===== src/rtl/alu_pkg.sv =====
// Shared definitions for the seq_acc_alu accumulator ALU: opcode encodings,
// opcode width and FSM state encoding.
package alu_pkg;

    localparam int unsigned OPW = 4;

    localparam logic [OPW-1:0] OP_NOP = 4'd0;
    localparam logic [OPW-1:0] OP_CLR = 4'd1;
    localparam logic [OPW-1:0] OP_SET = 4'd2;
    localparam logic [OPW-1:0] OP_DIV = 4'd3;
    localparam logic [OPW-1:0] OP_SUB = 4'd4;
    localparam logic [OPW-1:0] OP_SBB = 4'd5;
    localparam logic [OPW-1:0] OP_ADD = 4'd6;
    localparam logic [OPW-1:0] OP_ADC = 4'd7;
    localparam logic [OPW-1:0] OP_MUL = 4'd8;
    localparam logic [OPW-1:0] OP_AND = 4'd9;
    localparam logic [OPW-1:0] OP_OR  = 4'd10;
    localparam logic [OPW-1:0] OP_NOT = 4'd11;
    localparam logic [OPW-1:0] OP_XOR = 4'd12;

    typedef enum logic [0:0] {StIdle, StRun} alu_state_e;

endpackage


===== src/rtl/seq_muldiv_core.sv =====
// Iterative unsigned shift-add multiplier / restoring divider sharing one W+1-bit adder.
// ALU_DIVREM_EN builds the remainder output; otherwise remainder reads as zero.
module seq_muldiv_core
    import alu_pkg::*;
#(
    parameter int unsigned W = 16
) (
    input  logic           clk,
    input  logic           rstb,
    input  logic           start,
    input  logic           is_div,
    input  logic [W-1:0]   a,
    input  logic [W-1:0]   b,
    output logic           done,
    output logic [2*W-1:0] prod_quo,
    output logic [W-1:0]   remainder
);

    localparam int unsigned CW = $clog2(W + 1);

    logic [CW-1:0] cnt_q, cnt_d;
    logic          div_q, div_d;
    logic [W-1:0]  b_q, b_d;
    logic [W-1:0]  hi_q, hi_d;
    logic [W-1:0]  lo_q, lo_d;

    logic [W:0]    add_x, add_y;
    logic          add_ci;
    logic [W+1:0]  add_sum;
    logic          cout;
    logic [W-1:0]  hi_n, lo_n;

    // hi holds partial product / partial remainder; lo holds multiplier / quotient bits.
    always_comb begin
        if (div_q) begin
            add_x  = {hi_q, lo_q[W-1]};
            add_y  = ~{1'b0, b_q};
            add_ci = 1'b1;
        end else begin
            add_x  = {1'b0, hi_q};
            add_y  = lo_q[0] ? {1'b0, b_q} : '0;
            add_ci = 1'b0;
        end
        add_sum = {1'b0, add_x} + {1'b0, add_y} + {{(W + 1){1'b0}}, add_ci};
        cout    = add_sum[W+1];
        if (div_q) begin
            hi_n = cout ? add_sum[W-1:0] : add_x[W-1:0];
            lo_n = {lo_q[W-2:0], cout};
        end else begin
            hi_n = add_sum[W:1];
            lo_n = {add_sum[0], lo_q[W-1:1]};
        end
    end

    always_comb begin
        cnt_d = cnt_q;
        div_d = div_q;
        b_d   = b_q;
        hi_d  = hi_q;
        lo_d  = lo_q;
        if (start) begin
            cnt_d = CW'(W);
            div_d = is_div;
            b_d   = b;
            hi_d  = '0;
            lo_d  = a;
        end else if (cnt_q != '0) begin
            cnt_d = cnt_q - CW'(1);
            hi_d  = hi_n;
            lo_d  = lo_n;
        end
    end

    always_ff @(posedge clk or negedge rstb) begin
        if (!rstb) begin
            cnt_q <= '0;
            div_q <= 1'b0;
            b_q   <= '0;
            hi_q  <= '0;
            lo_q  <= '0;
        end else begin
            cnt_q <= cnt_d;
            div_q <= div_d;
            b_q   <= b_d;
            hi_q  <= hi_d;
            lo_q  <= lo_d;
        end
    end

    // Results are the outcome of the final step, written by the top on the same edge.
    assign done     = (cnt_q == CW'(1));
    assign prod_quo = div_q ? {{W{1'b0}}, lo_n} : {hi_n, lo_n};

`ifdef ALU_DIVREM_EN
    assign remainder = hi_n;
`else
    assign remainder = '0;
`endif

endmodule


===== src/rtl/seq_acc_alu.sv =====
// Accumulator ALU top: 2W-bit accumulator, flags, valid/ready handshake and single-cycle ops.
// ALU_DIVREM_EN places the DIV remainder into the accumulator upper half.
module seq_acc_alu
    import alu_pkg::*;
#(
    parameter int unsigned W = 16
) (
    input  logic           clk,
    input  logic           rstb,
    input  logic           op_valid,
    output logic           op_ready,
    input  logic [OPW-1:0] opcode,
    input  logic [W-1:0]   dp_input,
    output logic [2*W-1:0] dp_output,
    output logic           busy,
    output logic           carry_flag,
    output logic           zero_flag,
    output logic           dz_flag
);

    alu_state_e     state_q, state_d;
    logic [2*W-1:0] acc_q, acc_d;
    logic           carry_q, carry_d;
    logic           zero_q, zero_d;
    logic           dz_q, dz_d;
    logic           div_q, div_d;
    logic           bz_q, bz_d;

    logic           accept, start, wr_acc;
    logic [W-1:0]   a_op;
    logic [W:0]     add_res, sub_res;
    logic           md_done;
    logic [2*W-1:0] md_prod_quo;
    logic [W-1:0]   md_rem;

    assign accept = op_valid && op_ready;
    assign start  = accept && ((opcode == OP_MUL) || (opcode == OP_DIV));
    assign a_op   = acc_q[W-1:0];

    seq_muldiv_core #(
        .W (W)
    ) u_muldiv (
        .clk       (clk),
        .rstb      (rstb),
        .start     (start),
        .is_div    (opcode == OP_DIV),
        .a         (a_op),
        .b         (dp_input),
        .done      (md_done),
        .prod_quo  (md_prod_quo),
        .remainder (md_rem)
    );

    always_ff @(posedge clk or negedge rstb) begin
        if (!rstb) begin
            state_q <= StIdle;
        end else begin
            state_q <= state_d;
        end
    end

    always_comb begin
        state_d = state_q;
        case (state_q)
            StIdle:  if (start) state_d = StRun;
            StRun:   if (md_done) state_d = StIdle;
            default: state_d = StIdle;
        endcase
    end

    always_comb begin
        op_ready = (state_q == StIdle);
        busy     = !op_ready;
    end

    always_comb begin
        add_res = {1'b0, a_op} + {1'b0, dp_input}
                + {{W{1'b0}}, (opcode == OP_ADC) & carry_q};
        sub_res = {1'b0, a_op} - {1'b0, dp_input}
                - {{W{1'b0}}, (opcode == OP_SBB) & carry_q};
        acc_d   = acc_q;
        carry_d = carry_q;
        zero_d  = zero_q;
        dz_d    = dz_q;
        div_d   = div_q;
        bz_d    = bz_q;
        wr_acc  = 1'b0;
        if (accept) begin
            case (opcode)
                OP_CLR: begin acc_d = '0; wr_acc = 1'b1; end
                OP_SET: begin acc_d = '1; wr_acc = 1'b1; end
                OP_SUB, OP_SBB: begin
                    acc_d   = {{W{1'b0}}, sub_res[W-1:0]};
                    carry_d = sub_res[W];
                    wr_acc  = 1'b1;
                end
                OP_ADD, OP_ADC: begin
                    acc_d   = {{W{1'b0}}, add_res[W-1:0]};
                    carry_d = add_res[W];
                    wr_acc  = 1'b1;
                end
                OP_AND: begin acc_d = {{W{1'b0}}, a_op & dp_input}; wr_acc = 1'b1; end
                OP_OR:  begin acc_d = {{W{1'b0}}, a_op | dp_input}; wr_acc = 1'b1; end
                OP_XOR: begin acc_d = {{W{1'b0}}, a_op ^ dp_input}; wr_acc = 1'b1; end
                OP_NOT: begin acc_d = {{W{1'b0}}, ~dp_input}; wr_acc = 1'b1; end
                OP_MUL, OP_DIV: begin
                    div_d = (opcode == OP_DIV);
                    bz_d  = (dp_input == '0);
                end
                default: ;
            endcase
        end
        if ((state_q == StRun) && md_done) begin
            acc_d  = div_q ? {md_rem, md_prod_quo[W-1:0]} : md_prod_quo;
            dz_d   = div_q ? bz_q : dz_q;
            wr_acc = 1'b1;
        end
        if (wr_acc) begin
            zero_d = (acc_d == '0);
        end
    end

    always_ff @(posedge clk or negedge rstb) begin
        if (!rstb) begin
            acc_q   <= '0;
            carry_q <= 1'b0;
            zero_q  <= 1'b0;
            dz_q    <= 1'b0;
            div_q   <= 1'b0;
            bz_q    <= 1'b0;
        end else begin
            acc_q   <= acc_d;
            carry_q <= carry_d;
            zero_q  <= zero_d;
            dz_q    <= dz_d;
            div_q   <= div_d;
            bz_q    <= bz_d;
        end
    end

    assign dp_output  = acc_q;
    assign carry_flag = carry_q;
    assign zero_flag  = zero_q;
    assign dz_flag    = dz_q;

endmodule


===== config.mk =====
export PLATFORM = ihp-sg13g2
export DESIGN_NAME = seq_acc_alu
export DESIGN_NICKNAME = d
export VERILOG_FILES = /design/src/rtl/alu_pkg.sv /design/src/rtl/seq_muldiv_core.sv /design/src/rtl/seq_acc_alu.sv
export SDC_FILE = /design/constraint.sdc
export NUM_CORES = 1
export LEC_CHECK = 0
export ABC_CLOCK_PERIOD_IN_PS = 3100
export BUFFER_PORTS_ARGS = -buffer_cell sg13g2_buf_4
export CORE_UTILIZATION = 40
export DETAILED_ROUTE_END_ITERATION = 10
export GPL_ROUTABILITY_DRIVEN = 1
export SETUP_SLACK_MARGIN = 0.05
export SKIP_CTS_REPAIR_TIMING = 1
export SYNTH_ARGS = -nofsm -noshare
export SYNTH_HDL_FRONTEND = slang
export SYNTH_SLANG_ARGS = --single-unit
export TNS_END_PERCENT = 20

===== constraint.sdc =====
create_clock -name clk -period 3.1 [get_ports clk]
set_input_delay 0.465 -clock clk [delete_from_list [all_inputs] [get_ports clk]]
set_output_delay 0.465 -clock clk [all_outputs]
set_load 0.02 [all_outputs]

## After elaboration in Yosys (flattened, before gate mapping)

Cells that the tools add are included.

| word-level totals | value |
|---|---|
| bits of input ports | 23 |
| bits in registers | 92 |

| operators by class | value |
|---|---|
| mux-type cells | 25 |
| bitwise logic cells | 8 |
| reduce and logical (&&, ||, !) cells | 16 |
| add/subtract/negate cells | 7 |
| equal/unequal tests | 13 |

Operator list:

| kind | number |
|---|---|
| 32-bit case mux with 8 select lines | 1 |
| 16-bit 2-to-1 mux | 8 |
| 32-bit 2-to-1 mux | 4 |
| 17-bit 2-to-1 mux | 2 |
| 32-bit logical NOT | 1 |
| 4-bit == test, second input constant | 5 |
| 17-bit by 17-bit adder with 18-bit output | 1 |
| 18-bit by 1-bit adder with 18-bit output | 1 |
| 16-bit by 16-bit adder with 17-bit output | 1 |
| 17-bit by 1-bit adder with 17-bit output | 1 |
| 16-bit inverter with 17-bit output | 1 |
| 16-bit by 16-bit subtractor with 17-bit output | 1 |
| 17-bit by 1-bit subtractor with 17-bit output | 1 |
| 16-bit bitwise AND | 1 |
| 4-bit by 3-bit == test with 1-bit output, second input constant | 4 |
| 16-bit logical NOT | 1 |
| 16-bit inverter | 1 |
| 16-bit OR | 1 |
| 16-bit XOR | 1 |
| 5-bit 2-to-1 mux | 2 |
| 10-bit OR reduction | 1 |
| 4-bit by 2-bit == test with 1-bit output, second input constant | 2 |
| 1-bit 2-to-1 mux | 6 |
| 2-bit AND reduction | 3 |
| other kinds (11) | 18 |

## Logic depth before layout (Yosys ltp)

Gate-level depths: netlist of run 1.

| depth | value |
|---|---|
| word-level depth | 10 |
| gate-level depth with buffers | 19 |
| gate-level depth less buffers | 13 |

## By module

A second synthesis of run 1 with hierarchy kept.

| unflattened totals | value |
|---|---|
| cells, all modules | 1,432 |
| area, all modules | 17,824.6 µm² |

Modules (own cells, without submodules):

| module | cells each | sequential area each (µm²) | area an instance (µm²) | times used |
|---|---|---|---|---|
| seq_acc_alu | 795 | 1,861.6 | 9,504.2 | 1 |
| seq_muldiv_core | 637 | 2,645.4 | 8,320.3 | 1 |

## Worst setup path after synthesis of run 1

No wires, ideal clock.

| timing path | value |
|---|---|
| path type | input to register |
| start point | input opcode[2] |
| end point | register zero_q (netlist: zero_flag) |
| required time | 2,971 ps |
| path buffers | 4 |
| data arrival time | 2,385 ps |
| slack | 586 ps |
| cell stages on the path | 16 |
| cell sequence | buf_8 -> nand3b_1 -> buf_4 -> or3_1 -> buf_4 -> a221oi_1 -> or4_1 -> nand4_1 -> buf_4 -> a221oi_1 -> nor3_1 -> o21ai_1 -> xor2_1 -> a221oi_1 -> a21oi_2 -> o21ai_1 |

| on the way | value |
|---|---|
| word-level cells in the longest chain between the ends | 7 |
| elaborated cells between the ends (all ways) | 24 |

RTL lines:

| element | line | source |
|---|---|---|
| start, declared | seq_acc_alu.sv:12 | `input logic [OPW-1:0] opcode,` |
| 4-bit by 3-bit == test with 1-bit output, on equally long branches | seq_acc_alu.sv:78, seq_acc_alu.sv:89, seq_acc_alu.sv:80 |  |
| 1-bit bitwise AND, on equally long branches | seq_acc_alu.sv:78, seq_acc_alu.sv:80 |  |
| 17-bit by 1-bit adder with 17-bit output or 17-bit by 1-bit subtractor with 17-bit output (tied branches) | seq_acc_alu.sv:78, seq_acc_alu.sv:80 |  |
| 32-bit case mux with 8 select lines | seq_acc_alu.sv:89 | `case (opcode)` |
| 32-bit 2-to-1 mux | seq_acc_alu.sv:88 | `if (accept) begin` |
| 32-bit 2-to-1 mux | seq_acc_alu.sv:113 | `if ((state_q == StRun) && md_done) begin` |
| 32-bit logical NOT | seq_acc_alu.sv:119 | `zero_d = (acc_d == '0);` |
| end signal, assigned | seq_acc_alu.sv:134 | `zero_q <= zero_d;` |
| end, declared | seq_acc_alu.sv:24 | `logic zero_q, zero_d;` |

Parallel ways exist; a longest one is shown, timed or not.
A chain may end at the register's enable or synchronous reset.

## Final worst setup path of run 1

| timing path | value |
|---|---|
| start point | register u_muldiv.div_q |
| end point | register zero_q (netlist: zero_flag) |

| on the way | value |
|---|---|
| word-level cells in the longest chain between the ends | 9 |
| elaborated cells between the ends (all ways) | 12 |

RTL lines:

| element | line | source |
|---|---|---|
| start, declared | seq_muldiv_core.sv:22 | `logic div_q, div_d;` |
| start signal, assigned | seq_muldiv_core.sv:83 | `div_q <= div_d;` |
| 17-bit 2-to-1 mux | seq_muldiv_core.sv:35 | `if (div_q) begin` |
| 17-bit by 17-bit adder with 18-bit output | seq_muldiv_core.sv:44 | `add_sum = {1'b0, add_x} + {1'b0, add_y} + {{(W + 1){1'b0}}, add_ci};` |
| 18-bit by 1-bit adder with 18-bit output | seq_muldiv_core.sv:44 |  |
| 16-bit 2-to-1 mux | seq_muldiv_core.sv:47 | `hi_n = cout ? add_sum[W-1:0] : add_x[W-1:0];` |
| 16-bit 2-to-1 mux | seq_muldiv_core.sv:46 | `if (div_q) begin` |
| 32-bit 2-to-1 mux (*) | seq_muldiv_core.sv:92 | `assign prod_quo = div_q ? {{W{1'b0}}, lo_n} : {hi_n, lo_n};` |
| 32-bit 2-to-1 mux (*) | seq_acc_alu.sv:114 | `acc_d = div_q ? {md_rem, md_prod_quo[W-1:0]} : md_prod_quo;` |
| 32-bit 2-to-1 mux (*) | seq_acc_alu.sv:113 |  |
| 32-bit logical NOT (*) | seq_acc_alu.sv:119 |  |

Every way passes the cells marked *; elsewhere a longest branch is shown, timed or not.

==> results of run 1 <==
## critical path, cell delays in order, from the launching register on
cell,delay (ns)
sg13g2_dfrbpq_1,0.22
sg13g2_buf_8,0.12
sg13g2_buf_1,0.11
sg13g2_nor2b_1,0.06
sg13g2_a22oi_1,0.15
sg13g2_nand2_1,0.13
sg13g2_a221oi_1,0.21
sg13g2_o21ai_1,0.08
sg13g2_buf_2,0.11
sg13g2_buf_1,0.09
sg13g2_a21o_1,0.13
sg13g2_a221oi_1,0.27
sg13g2_mux2_1,0.26
sg13g2_nor4_1,0.17
sg13g2_buf_1,0.14
sg13g2_nand4_1,0.16
sg13g2_nor4_2,0.16
sg13g2_nand4_1,0.14
sg13g2_o21ai_1,0.10
## state kept, by name, indices dropped and copies added (netlist names)
register and count:
busy 1, bz_q 1, carry_flag 1, dp_output 32, dz_flag 1, u_muldiv.b_q 16
u_muldiv.cnt_q 5, u_muldiv.div_q 1, u_muldiv.hi_q 16, u_muldiv.lo_q 16, zero_flag 1
## power by group through the flow
stage	registers, mW	logic [mW]	clock network [mW]
after floorplan	2.58	3.19	0
after global placement	2.74	4.11	0
after detailed placement	2.74	4.16	0
after CTS	2.73	4.18	1.17
after global routing	2.80	4.68	1.21
final	2.74	4.27	1.16
## cell usage after synthesis (3+ instances only)
master | number | area [µm²]
sg13g2_a21oi_2 | 5 | 72.6
sg13g2_xnor2_1 | 32 | 464
sg13g2_buf_8 | 8 | 189
sg13g2_a21oi_1 | 97 | 880
sg13g2_buf_2 | 26 | 236
sg13g2_and3_1 | 18 | 229
sg13g2_or3_1 | 11 | 140
sg13g2_nand4_1 | 20 | 218
sg13g2_inv_1 | 51 | 278
sg13g2_and2_1 | 38 | 345
sg13g2_nand2b_1 | 51 | 463
sg13g2_mux2_1 | 61 | 1110
sg13g2_xor2_1 | 23 | 334
sg13g2_buf_4 | 12 | 174
sg13g2_nand2_1 | 159 | 1150
sg13g2_nor4_1 | 27 | 294
sg13g2_nand3b_1 | 19 | 241
sg13g2_nor4_2 | 3 | 65.3
sg13g2_and4_1 | 4 | 58.1
sg13g2_or4_1 | 5 | 72.6
sg13g2_a221oi_1 | 55 | 798
sg13g2_buf_1 | 105 | 762
sg13g2_dfrbpq_1 | 91 | 4460
sg13g2_nor2b_1 | 32 | 290
sg13g2_nor2_1 | 121 | 878
sg13g2_o21ai_1 | 156 | 1420
sg13g2_or2_1 | 16 | 145
sg13g2_a22oi_1 | 37 | 401
sg13g2_nor3_1 | 45 | 408
sg13g2_nand3_1 | 70 | 635
sg13g2_a21o_1 | 31 | 394
## through the flow
stage | util (%) | cell area (µm²)
after global routing | 44.2 | 19200
after floorplan | - | 17600
after global placement | 42.3 | 18400
after CTS | 44.1 | 19200
final | 44.2 | 19200
after detailed placement | 42.3 | 18400
## layout make-up
| class | instances | area, µm² | share of cell area (%) |
|---|---|---|---|
| sequential | 91 | 4460 | 23.2 |
| timing repair buffer | 235 | 2180 | 11.4 |
| clock buffer | 17 | 749 | 3.90 |
| inverter | 52 | 285 | 1.48 |
| multi-input combinational | 1137 | 11500 | 59.9 |
| clock inverter | 5 | 27.2 | 0.142 |
## kinds of logic (layout without fill, tap and decap cells)
kind of cell,Yosys count,after routing,share of synthesized area (%)
compound gates,381,381,22.5
xor+xnor,55,55,4.53
buf+inv,203,309,9.34
flops,91,91,25.3
mux,61,61,6.28
simple gates,640,640,32.1
## final timing paths
check	from	endpoint	cells past startpoint
worst max-delay path	u_muldiv.div_q	zero_flag	18
worst min register to register	u_muldiv.cnt_q[4]	u_muldiv.cnt_q[4]	2
min in group asynchronous	rstb	u_muldiv.b_q[12]	1
worst max register to register	u_muldiv.div_q	zero_flag	18
max in group asynchronous	rstb	dp_output[18]	4
worst min-delay path	u_muldiv.cnt_q[4]	u_muldiv.cnt_q[4]	2
## per-layer routing
layer	vias to the layer above	wire, µm	track usage, %
Metal1	5304	-	-
Metal4	14	3230	0.397
Metal5	-	121	0
Metal2	5098	22200	24.8
Metal3	502	21300	16.7
==> summary by stage, run 1 <==
Pwr
Net switching is 40.2% of the power. The share of total power in sequential cells is 33.5%. The combinational power share is 52.3%. In this run the static leakage power is 1610 nW. The final total power is roughly 8.2 mW. The internal power of the cells is 4.87 mW. The clock network is responsible for 14.2% of the overall power. VDD sags by at most 6.96 mV. In this run the power density over the cells is 425 mW/mm². The analysis attributes to net switching a power of 3.28 mW.

Clocking
Clock-pin slew was measured on the worst setup and hold paths at 0.03 ns. TritonCTS built the clock tree. Clock latency on the worst-skew pair, taken at its later pin, is 0.31 ns. The clock passes through at most 2 buffers.

The number of levels in the clock H-tree is 4. Counting the buffers created by CTS gives 17. The CTS root buffer is sg13g2_buf_8. Clock tree synthesis found a total of 91 sinks.

Floorplan
In this run the horizontal extent of the chip is 245 µm. The core area is ~0.044 mm². The total I/O pin count is 60. The die is 245 µm tall. Tap insertion was completed with 0 tapcells. The initial utilization of the core area, before any placement, comes to 40.5%. After floorplanning, the core was divided into 55 placement rows. The die covers 0.0600 mm².

Final layout
The commonest non-fill, non-tap cell in the layout is sg13g2_buf_1. For this run, the post-layout net count is 1,557. The number of filler cells placed in the layout is ~2,700. The number of antenna diodes in the final layout is 0. Relative to the synthesized area, the layout overhead comes to 9.08%. The count of placed standard cells in the final layout, fillers left out is about 1,500. The post-route netlist has under 10% of its cells at a drive strength greater than 1. In the layout the commonest cells are sg13g2_buf_1 (164), sg13g2_nand2_1 (159), sg13g2_o21ai_1 (156), sg13g2_nor2_1 (121), sg13g2_a21oi_1 (97).

Worst setup path
The critical path is of the register to register type. In this run the worst path has a maximum fanout of 8. The type of element launching the critical path is a register. The arrival time reported for the critical path endpoint is 3.12 ns. The worst setup path is captured at a register. The worst register-to-register path has a setup slack of ~0.15 ns. The data required time at the worst endpoint is 3.27 ns.

Timing
Summed over all failing endpoints, the final setup total negative slack is 0 ns. The number of setup violations in the final report is 0. The worst slew margin relative to its limit is 65.7%. The final hold violation count was 0.

On the final layout, the worst clock skew is 0.00942 ns. Derived from the worst setup path, the maximum achievable clock frequency is 339 MHz. The smallest clock period supported by the final layout is computed as 2.95 ns.

The final critical path takes up around 95% of the cycle. The number of max-fanout violations in the final report is 1. The max-slew violation count is 0. The worst hold slack is 0.317 ns. After layout, the worst setup slack is 0.148 ns.

Setup repair after global routing left no endpoint under its margin. The actual slew at the worst max-slew pin is 0.861 ns.

Worst hold path
The path class of the tightest hold or removal check is register to register.

Synthesis
The synthesized design contains 91 register bits. The count of different cell masters after synthesis is 33. The top flip-flop cell by instance count after synthesis is sg13g2_dfrbpq_1. Sequential elements use 25.3% of the synthesized area. In the synthesized netlist, the number of instances is about 1,400. Synthesis produced a netlist with a net count of 1,454. The mapped netlist covers 0.0176 mm². For this run, the number of Yosys warnings is 1. Dividing the synthesized area by the synthesized cell count gives 12.3 µm².

Placed design
Including well taps, the total number of placed cells is 1,509. The HPWL reported at the end of detailed placement is 38,500 µm. The pre-CTS setup slack is roughly 0.058 ns. During placement, the flow inserted port buffers numbering 59.

The routability congestion estimate from global placement is between 0.6 and 0.7.

Run status
The run finished, with violations left. The final reports fail on fanout limit.

Job
Max-cap violations in this run came to 0.

Detailed routing
In this run the remaining antenna-violating nets after routing total 0. The number of iterations in the first detailed-routing pass is 5. Dividing the detail-routed via count by the number of cells gives 7.10. The DRC marker count from the first detailed-route iteration is 889.

The routed layout has ~11,000 vias. Dividing the detail-routed wire length by the instance count gives 30.5 µm. The total detailed-routing wirelength is between 40,000 and 50,000 µm. In the routed design, unresolved DRC markers number 0.

Global route
Entering global routing, the biggest net connects 17 pins. The initial antenna violation count is 0. The first global-routing pass estimated 72,400 µm of wire.

Global routing used 10.3% of the available tracks across all layers. The leftover overflow at the end of global routing is 0. The via count of the first global-routing pass was between 10,000 and 15,000.
(Power assumes the default switching activity.)
==> run 2, diff against run 1 <==
--- a/config.mk
+++ b/config.mk
@@ -6,12 +6,13 @@
 export NUM_CORES = 1
 export LEC_CHECK = 0
 export ABC_CLOCK_PERIOD_IN_PS = 3100
-export BUFFER_PORTS_ARGS = -buffer_cell sg13g2_buf_4
+export BUFFER_PORTS_ARGS = -buffer_cell sg13g2_buf_2
 export CORE_UTILIZATION = 40
 export DETAILED_ROUTE_END_ITERATION = 10
 export GPL_ROUTABILITY_DRIVEN = 1
 export SETUP_SLACK_MARGIN = 0.05
 export SKIP_CTS_REPAIR_TIMING = 1
+export SLEW_MARGIN = 20
 export SYNTH_ARGS = -nofsm -noshare
 export SYNTH_HDL_FRONTEND = slang
 export SYNTH_SLANG_ARGS = --single-unit
==> run 2 against run 1 <==
Compared with the run above:
- the flow still finishes with violations (fanout limit)
- clock-buffer cell count stayed put
- clock skew is 0.0034 ns lower
- utilization is 0.82 points lower
- power is 1.5% lower
- first-iteration DRC count is 3.1% higher
- non-clock buffer count is 3 lower
- routed wire length is 1.6% lower
==> summary by stage, run 2 (synthesized netlist as in run 1, its figures left out) <==
Run status
The flow ran to the end, but the final reports show violations. The final reports fail on fanout limit.

Worst hold path
The number of cells traversed by the worst hold path is 2 (unchanged). The path type of the worst min-delay path is register to register. The startpoint identified for the worst hold timing path is bz_q.

The terminating pin of the worst hold path is bz_q.

Final layout
The layout cell share with drive strength beyond 1 is 6.45% (+0.078 points). The post-route standard cell area excluding fillers is 0.0189 mm² (-1.9%). The count of placed standard cells in the final layout, fillers left out is 1,534 (-0.20%).

The library cell used most frequently in the layout, excluding fill and tap cells, is sg13g2_buf_1. The flip-flop count of the largest register after layout is 32 (unchanged). The area added between synthesis and finish is 7.06%. The count of antenna diodes in the layout came to 0 (unchanged). In the layout the commonest cells are sg13g2_buf_1 (161), sg13g2_nand2_1 (159), sg13g2_o21ai_1 (156), sg13g2_nor2_1 (121), sg13g2_a21oi_1 (97). The sequential standard cell area is 0.00446 mm² (unchanged). The area of the multi-input gates is 0.0115 mm² (about the same). The total number of nets in the final design was 1,554 (-0.19%). The number of filler cells placed in the layout is 2,792 (+1.6%).

Clocking
The total clock sinks is 91 (unchanged). TritonCTS built the clock tree. The clock latency of the later-clocked register in the worst-skew pair came to 0.30 ns (about the same). The CTS root buffer is sg13g2_buf_8. The maximum clock insertion buffer count is 2 (unchanged). The number of buffers added by the clock tree synthesis step came to 17 (unchanged). The number of levels in the clock H-tree was 4 (unchanged). The clock-pin transition on the worst setup and hold timing paths is 0.03 ns (about the same).

Pwr
The worst vdd rail ir drop was 13.9 mV (+100%). The final total power is 8.04 mW (-1.5%). The net switching power figure is 3.26 mW (-0.88%). The share of total power in sequential cells came to 34.0% (+0.5 points). The internal power of the cells came to 4.78 mW (-1.9%). The clock share of power is 14.3% (about the same).

The combinational power share came to 51.7% (-0.6 points). The net switching fraction of the power is 40.5% (+0.26 points). The total power divided by cell area was 426 mW/mm² (+0.34%).

The standby leakage power is 1610 nW (+0.30%).

Worst setup path
The startpoint identified for the worst register-to-register timing path is u_muldiv.lo_q[0]. The number of cell instances on the worst register-to-register path is 15 (-3). The worst-case register-to-register setup slack is 0.23 ns (+0.08 ns). The data required time at the worst endpoint is 3.27 ns (about the same). The arrival time reported for the critical path endpoint is 3.04 ns (-0.08 ns). The kind of end point of the critical path is a register. The setup path with the least slack is of type register to register. The reg-to-reg critical path endpoint is zero_flag. The critical-path maximum fanout is 8 (unchanged).

STA classifies the critical path startpoint as a register.

Timing
The actual slew at the worst max-slew pin is 0.785 ns (-0.0756 ns). The worst setup margin is 0.229 ns (+0.0808 ns). The final critical-path share of the clock period is 92.6% (-2.6 points). Setup repair after global routing could not meet its margin everywhere. The setup TNS after final layout was 0 ns (unchanged). The worst slew margin relative to its limit was 68.7% (+3.0 points). The shortest clock period the worst path allows after layout is 2.87 ns (-0.0808 ns). The number of setup violations in the final report was 0 (unchanged). The number of max-fanout violations in the final report is 1 (unchanged). The maximum clock skew at final layout was 0.00607 ns (-0.00335 ns). The max-slew violation count is 0 (unchanged). The highest attainable clock frequency came to 348 MHz (+2.8%). The final hold violation count was 0 (unchanged).

Detailed routing
The number of iterations in the first detailed-routing pass came to 5 (unchanged). The count of unresolved DRC violations after routing came to 0 (unchanged). The total detailed-routing wirelength is 46,200 µm (-1.6%).

The Metal4 layer wire length in the routed design was 3130 µm (-3.1%). The number of nets with antenna violations after routing is 0 (unchanged). The total routed wire length on the Metal2 layer is 22,000 µm (-0.96%). The total length of routed Metal3 wires is 20,900 µm (-2.2%). The per-cell via count in the routed design came to 7.09 (-0.18%). The DRC marker count from the first detailed-route iteration is 917 (+3.1%). The average detailed-routed wire length per instance is 30.1 µm (-1.4%).

The via total after detailed routing is 10,900 (-0.38%).

Placed design
The number of placed instances, taps included is 1,507 (-0.13%). The pre-CTS setup slack came to 0.101 ns (+0.0434 ns). The routability congestion estimate from global placement is 0.525 (-13%). The HPWL reported at the end of detailed placement came to 38,000 µm (-1.4%). The cell area reported after detailed placement is 0.0180 mm² (-2.0%). The number of port buffers is 59 (unchanged).

Job
The max capacitance violation total is 0 (unchanged).

Floorplan
The area of the die came to 0.0600 mm² (unchanged). The number of well taps is 0 (unchanged). The number of cell rows is 55 (unchanged). The die span in x is 245 µm (unchanged). The total I/O pin count is 60 (unchanged). The vertical die dimension came to 245 µm (unchanged).

The starting density of the core was 40.5% (unchanged). The core area is 0.0435 mm² (unchanged).

Global route
The via count of the first global-routing pass was 10,200 (-2.5%). The total routing resource utilization after global routing is 9.97% (-0.29 points). The wire length of the first global-routing pass is 70,400 µm (-2.7%).

The pin count of the biggest net entering global routing is 17 (unchanged). The initial antenna violation count is 0 (unchanged). The leftover overflow at the end of global routing came to 0 (unchanged).
## run 2: cell types whose count changed in the layout (fill, tap and decap cells not counted)
cell	delta
sg13g2_buf_2	+60
sg13g2_nor4_1	-1
sg13g2_nor4_2	+1
sg13g2_buf_1	-3
sg13g2_buf_8	-2
sg13g2_buf_4	-58
## run 2: how the worst max path moves through the flow
stage | cells past startpoint | from | end | slack [ns]
2_1_floorplan | 16 | opcode[2] | zero_flag | 0.59
3_3_place_gp | 13 | opcode[3] | zero_flag | 0.17
3_5_place_dp | 14 | opcode[3] | zero_flag | 0.10
4_1_cts | 15 | u_muldiv.div_q | zero_flag | 0.18
5_1_grt | 16 | u_muldiv.div_q | zero_flag | 0.003
6_report | 15 | u_muldiv.lo_q[0] | zero_flag | 0.23
## run 2: worst max-delay path, stage by stage, from the launching register on
cell and delay (ns):
sg13g2_dfrbpq_1 0.26, sg13g2_buf_1 0.20, sg13g2_nand3_1 0.19, sg13g2_o21ai_1 0.19, sg13g2_nor3_1 0.10, sg13g2_a21o_1 0.15
sg13g2_o21ai_1 0.25, sg13g2_buf_1 0.17, sg13g2_a21oi_1 0.10, sg13g2_o21ai_1 0.12, sg13g2_xor2_1 0.18, sg13g2_o21ai_1 0.27
sg13g2_nand4_1 0.20, sg13g2_nor4_2 0.15, sg13g2_nand4_1 0.13, sg13g2_o21ai_1 0.10
## run 2: power by group through the flow
stage	clock network [mW]	logic [mW]	registers, mW
detailed placement	0	4.06	2.74
CTS	1.16	4.09	2.73
finish	1.15	4.16	2.73
floorplan	0	3.19	2.58
global placement	0	4.01	2.73
global route	1.20	4.57	2.79
## run 2: layer usage
metal   up-vias  track usage [%]  part of all wire, %
Metal1     5302                -                    -
Metal4       23            0.426                  6.8
Metal5        -           0.0114                 0.39
Metal2     5092             24.2                   48
Metal3      460             16.1                   45
## run 2: final cells by class
cell class / instances / share of cell area, %
sequential: 91 / 23.6
inverter: 52 / 1.51
clock buffer: 17 / 3.97
timing repair buffer: 232 / 9.64
clock inverter: 5 / 0.144
multi-input combinational: 1137 / 61.1
## run 2: through the flow
stage / util [%] / hold slack [ns]
2_1_floorplan: - / 0.263
3_3_place_gp: 41.5 / 0.279
3_5_place_dp: 41.5 / 0.281
4_1_cts: 43.2 / 0.288
5_1_grt: 43.4 / 0.309
6_report: 43.4 / 0.288
==> run 3, diff against run 2 <==
--- a/config.mk
+++ b/config.mk
@@ -5,6 +5,7 @@
 export SDC_FILE = /design/constraint.sdc
 export NUM_CORES = 1
 export LEC_CHECK = 0
+export ABC_AREA = 1
 export ABC_CLOCK_PERIOD_IN_PS = 3100
 export BUFFER_PORTS_ARGS = -buffer_cell sg13g2_buf_2
 export CORE_UTILIZATION = 40
==> run 3 against run 2 <==
Compared with the run above:
- the flow still finishes with violations (fanout limit)
- clock power barely moved
- final cell count is 11% lower
- die area is 17% lower
- flip-flop and latch count unchanged
- worst hold slack improved by 0.0035 ns
- clock skew about the same
- register-to-register slack improved by 0.11 ns
- largest cell class unchanged
- highest routed layer unchanged
==> summary by stage, run 3 <==
Synthesis
The mean cell area of the mapped netlist is 11.2 µm² (-9.3%). The number of synthesis warnings is 1 (unchanged). The number of synthesized register bits is 91 (unchanged). The most area-hungry cell type in the Yosys netlist is sg13g2_dfrbpq_1.

The post-synth net total is 1,286 (-12%). Among all cell types in the netlist, the one instantiated most often is sg13g2_nand2_1. Yosys attributes the largest share of cell area to sg13g2_dfrbpq_1 (32%), sg13g2_nand2_1 (16%), sg13g2_o21ai_1 (8.7%). Counting instances in the post-synthesis netlist gives the leading cell types as sg13g2_nand2_1 (303), sg13g2_inv_1 (164), sg13g2_o21ai_1 (136). The area share of the largest cell type after synthesis is 31.6% (+6.3 points). The proportion of synthesized chip area in sequential cells is 31.6% (+6.3 points). The top flip-flop cell by instance count after synthesis is sg13g2_dfrbpq_1.

The number of instances in the synthesized netlist is 1,263 (-12%). The count of different cell masters after synthesis was 31 (-6.1%). The post-synthesis cell area was 0.0141 mm² (-20%).

Timing
The setup TNS after final layout came to 0 ns (unchanged). The worst setup margin is 0.338 ns (+0.109 ns). The number of max-fanout violations in the final report is 1 (unchanged).

The actual slew at the worst max-slew pin came to 0.451 ns (-0.334 ns). The worst slew margin relative to its limit came to 82.0% (+13 points). The highest attainable clock frequency is 362 MHz (+3.9%). The final critical-path share of the clock period was 89.1% (-3.5 points). The maximum clock skew at final layout is 0.00647 ns (+0.000396 ns). The shortest clock period the worst path allows after layout was 2.76 ns (-0.109 ns). The final hold violation count came to 0 (unchanged). The number of setup violations in the final report is 0 (unchanged). Setup repair after global routing left no endpoint under its margin.

The worst hold slack is 0.292 ns (+0.00348 ns). The max-slew violation count is 0 (unchanged).

Worst hold path
The startpoint identified for the worst hold timing path is dz_flag. The terminating pin of the worst hold path is dz_flag. The number of cells traversed by the worst hold path is 2 (unchanged).

The path type of the worst min-delay path is register to register.

Global route
The leftover overflow at the end of global routing is 0 (unchanged). The via count of the first global-routing pass came to 7,995 (-21%). The initial antenna violation count is 0 (unchanged). The total routing resource utilization after global routing is 9.00% (-0.98 points). The pin count of the biggest net entering global routing is 17 (unchanged). The wire length of the first global-routing pass is 51,700 µm (-27%).

Pwr
The net switching fraction of the power came to 39.4% (-1.1 points). The clock share of power came to 16.2% (+1.9 points). The net switching power figure is 2.82 mW (-13%). The standby leakage power is 1260 nW (-22%). The internal power of the cells came to 4.34 mW (-9.3%). The total power divided by cell area is 463 mW/mm² (+8.8%). The combinational power share is 46.7% (-5.0 points). The worst vdd rail ir drop came to 26.5 mV (+90%). The share of total power in sequential cells is 37.1% (+3.1 points).

Final layout
The count of placed standard cells in the final layout, fillers left out is 1,363 (-11%). The count of antenna diodes in the layout is 0 (unchanged). The flip-flop count of the largest register after layout is 32 (unchanged). The commonest non-fill, non-tap cell in the layout is sg13g2_nand2_1. Relative to the synthesized area, the layout overhead comes to 9.53%. Leaving out fill and tap cells, the most frequent cells in the layout are sg13g2_nand2_1 (303), sg13g2_inv_1 (169), sg13g2_o21ai_1 (136), sg13g2_a21oi_1 (102), sg13g2_nor2_1 (99).

The layout cell share with drive strength beyond 1 is 9.46% (+3.0 points). The total number of nets in the final design is 1,383 (-11%).

Run status
The flow ran to the end, but the final reports show violations. The final reports fail on fanout limit.

Floorplan
The area of the die is 0.0496 mm² (-17%). The core area is 0.0347 mm² (-20%). The die span in x is 223 µm (-9.0%). The number of well taps came to 0 (unchanged). The vertical die dimension is 223 µm (-9.0%). The total I/O pin count is 60 (unchanged).

The starting density of the core is 40.7% (+0.19 points). The number of cell rows is 49 (-11%).

Clocking
TritonCTS built the clock tree. The clock-pin transition on the worst setup and hold timing paths is 0.03 ns (about the same). The maximum clock insertion buffer count is 2 (unchanged). The number of levels in the clock H-tree is 4 (unchanged). The clock latency of the later-clocked register in the worst-skew pair came to 0.30 ns (about the same). The total clock sinks is 91 (unchanged).

The tree is rooted in a sg13g2_buf_8. The number of buffers added by the clock tree synthesis step was 17 (unchanged).

Placed design
The number of placed instances, taps included is 1,341 (-11%). The routability congestion estimate from global placement came to 0.491 (-6.5%). The number of port buffers is 59 (unchanged). The HPWL reported at the end of detailed placement came to 27,400 µm (-28%). The pre-CTS setup slack came to 0.146 ns (+0.0451 ns).

Detailed routing
The per-cell via count in the routed design came to 6.15 (-13%). The number of iterations in the first detailed-routing pass is 5 (unchanged). The via total after detailed routing was 8,376 (-23%).

The DRC marker count from the first detailed-route iteration is 622 (-32%). The average detailed-routed wire length per instance is 24.6 µm (-18%). The total detailed-routing wirelength is 33,600 µm (-27%). The number of nets with antenna violations after routing is 0 (unchanged). The count of unresolved DRC violations after routing came to 0 (unchanged).

Worst setup path
The critical path starts at u_muldiv.lo_q[0]. The worst-case register-to-register setup slack is 0.34 ns (+0.11 ns). The reg-to-reg critical path endpoint is u_muldiv.hi_q[5]. The worst setup path is launched from a register. The buffering stage count on the worst path with inverters included was 3 (+1). The class of the most critical setup path is register to register.

The kind of end point of the critical path is a register. The number of cell instances on the worst register-to-register path is 30 (+15). The arrival time reported for the critical path endpoint is 2.92 ns (-0.12 ns).

The largest incremental delay on the critical path was 0.24 ns (-0.03 ns). The critical-path maximum fanout is 8 (unchanged). The reg-to-reg critical path startpoint is u_muldiv.lo_q[0].

The data required time at the worst endpoint was 3.26 ns (about the same). The largest delay contributor family on the critical path is simple AND/OR/NAND/NOR gates. The most prevalent standard cell on the critical path is sg13g2_nand2_2. The count of cell instances traversed by the critical path is 30 (+15). The standard cell with the maximum stage delay on the critical path is sg13g2_dfrbpq_1.

Job
The max capacitance violation total is 0 (unchanged).
run 3: area by class of cell:
cell class                 instances  area (µm²)
clock buffer                      17         749
clock inverter                     5        27.2
fill                            2265       19200
inverter                         168         925
multi-input combinational        943        8170
sequential                        91        4460
timing repair buffer             139        1120
run 3: stage by stage:
| stage | instance area (µm²) | util, % | power (mW) |
|---|---|---|---|
| after detailed placement | 14700 | 42.3 | 5.97 |
| after global routing | 15500 | 44.6 | 7.68 |
| after floorplan | 14100 | - | 5.15 |
| after CTS | 15400 | 44.5 | 7.15 |
| final | 15500 | 44.6 | 7.16 |
| after global placement | 14700 | 42.3 | 5.93 |
run 3: worst reg2reg max path: cells and delay by family (launching register included):
kind,cells,stage delay [ns]
and+or+nand+nor,20,1.53
AOI/OAI and AO/OA,6,0.42
xor gates and xnor gates,1,0.15
buffers and inverters,3,0.26
DFF,1,0.24
run 3: kinds of logic after synthesis:
kind of cell,synth area share (%)
simple gates,37.1
buf+inv,10.6
compound gates,18.2
flops,31.6
mux,0.257
xor+xnor,2.26
run 3: power by group through the flow:
| stage | clock (mW) | sequential (mW) | combinational, mW |
|---|---|---|---|
| after global placement | 0 | 2.67 | 3.26 |
| final | 1.16 | 2.66 | 3.35 |
| after CTS | 1.17 | 2.66 | 3.31 |
| after detailed placement | 0 | 2.67 | 3.30 |
| after floorplan | 0 | 2.63 | 2.51 |
| after global routing | 1.21 | 2.71 | 3.75 |
run 3: worst max path at each step:
stage,end,slack (ns)
finish,u_muldiv.hi_q[5],0.34
global route,zero_flag,0.06
CTS,zero_flag,0.32
detailed placement,zero_flag,0.15
global placement,zero_flag,0.19
floorplan,zero_flag,0.71
run 3: layer usage:
layer   share of wire [%]  wire length [µm]  track usage [%]  up-vias
Metal3                 45             15100             14.7      245
Metal5              0.045                15                0        -
Metal1                  -                 -                -     4336
Metal2                 50             16800             21.9     3791
Metal4                4.8              1600           0.0621        4
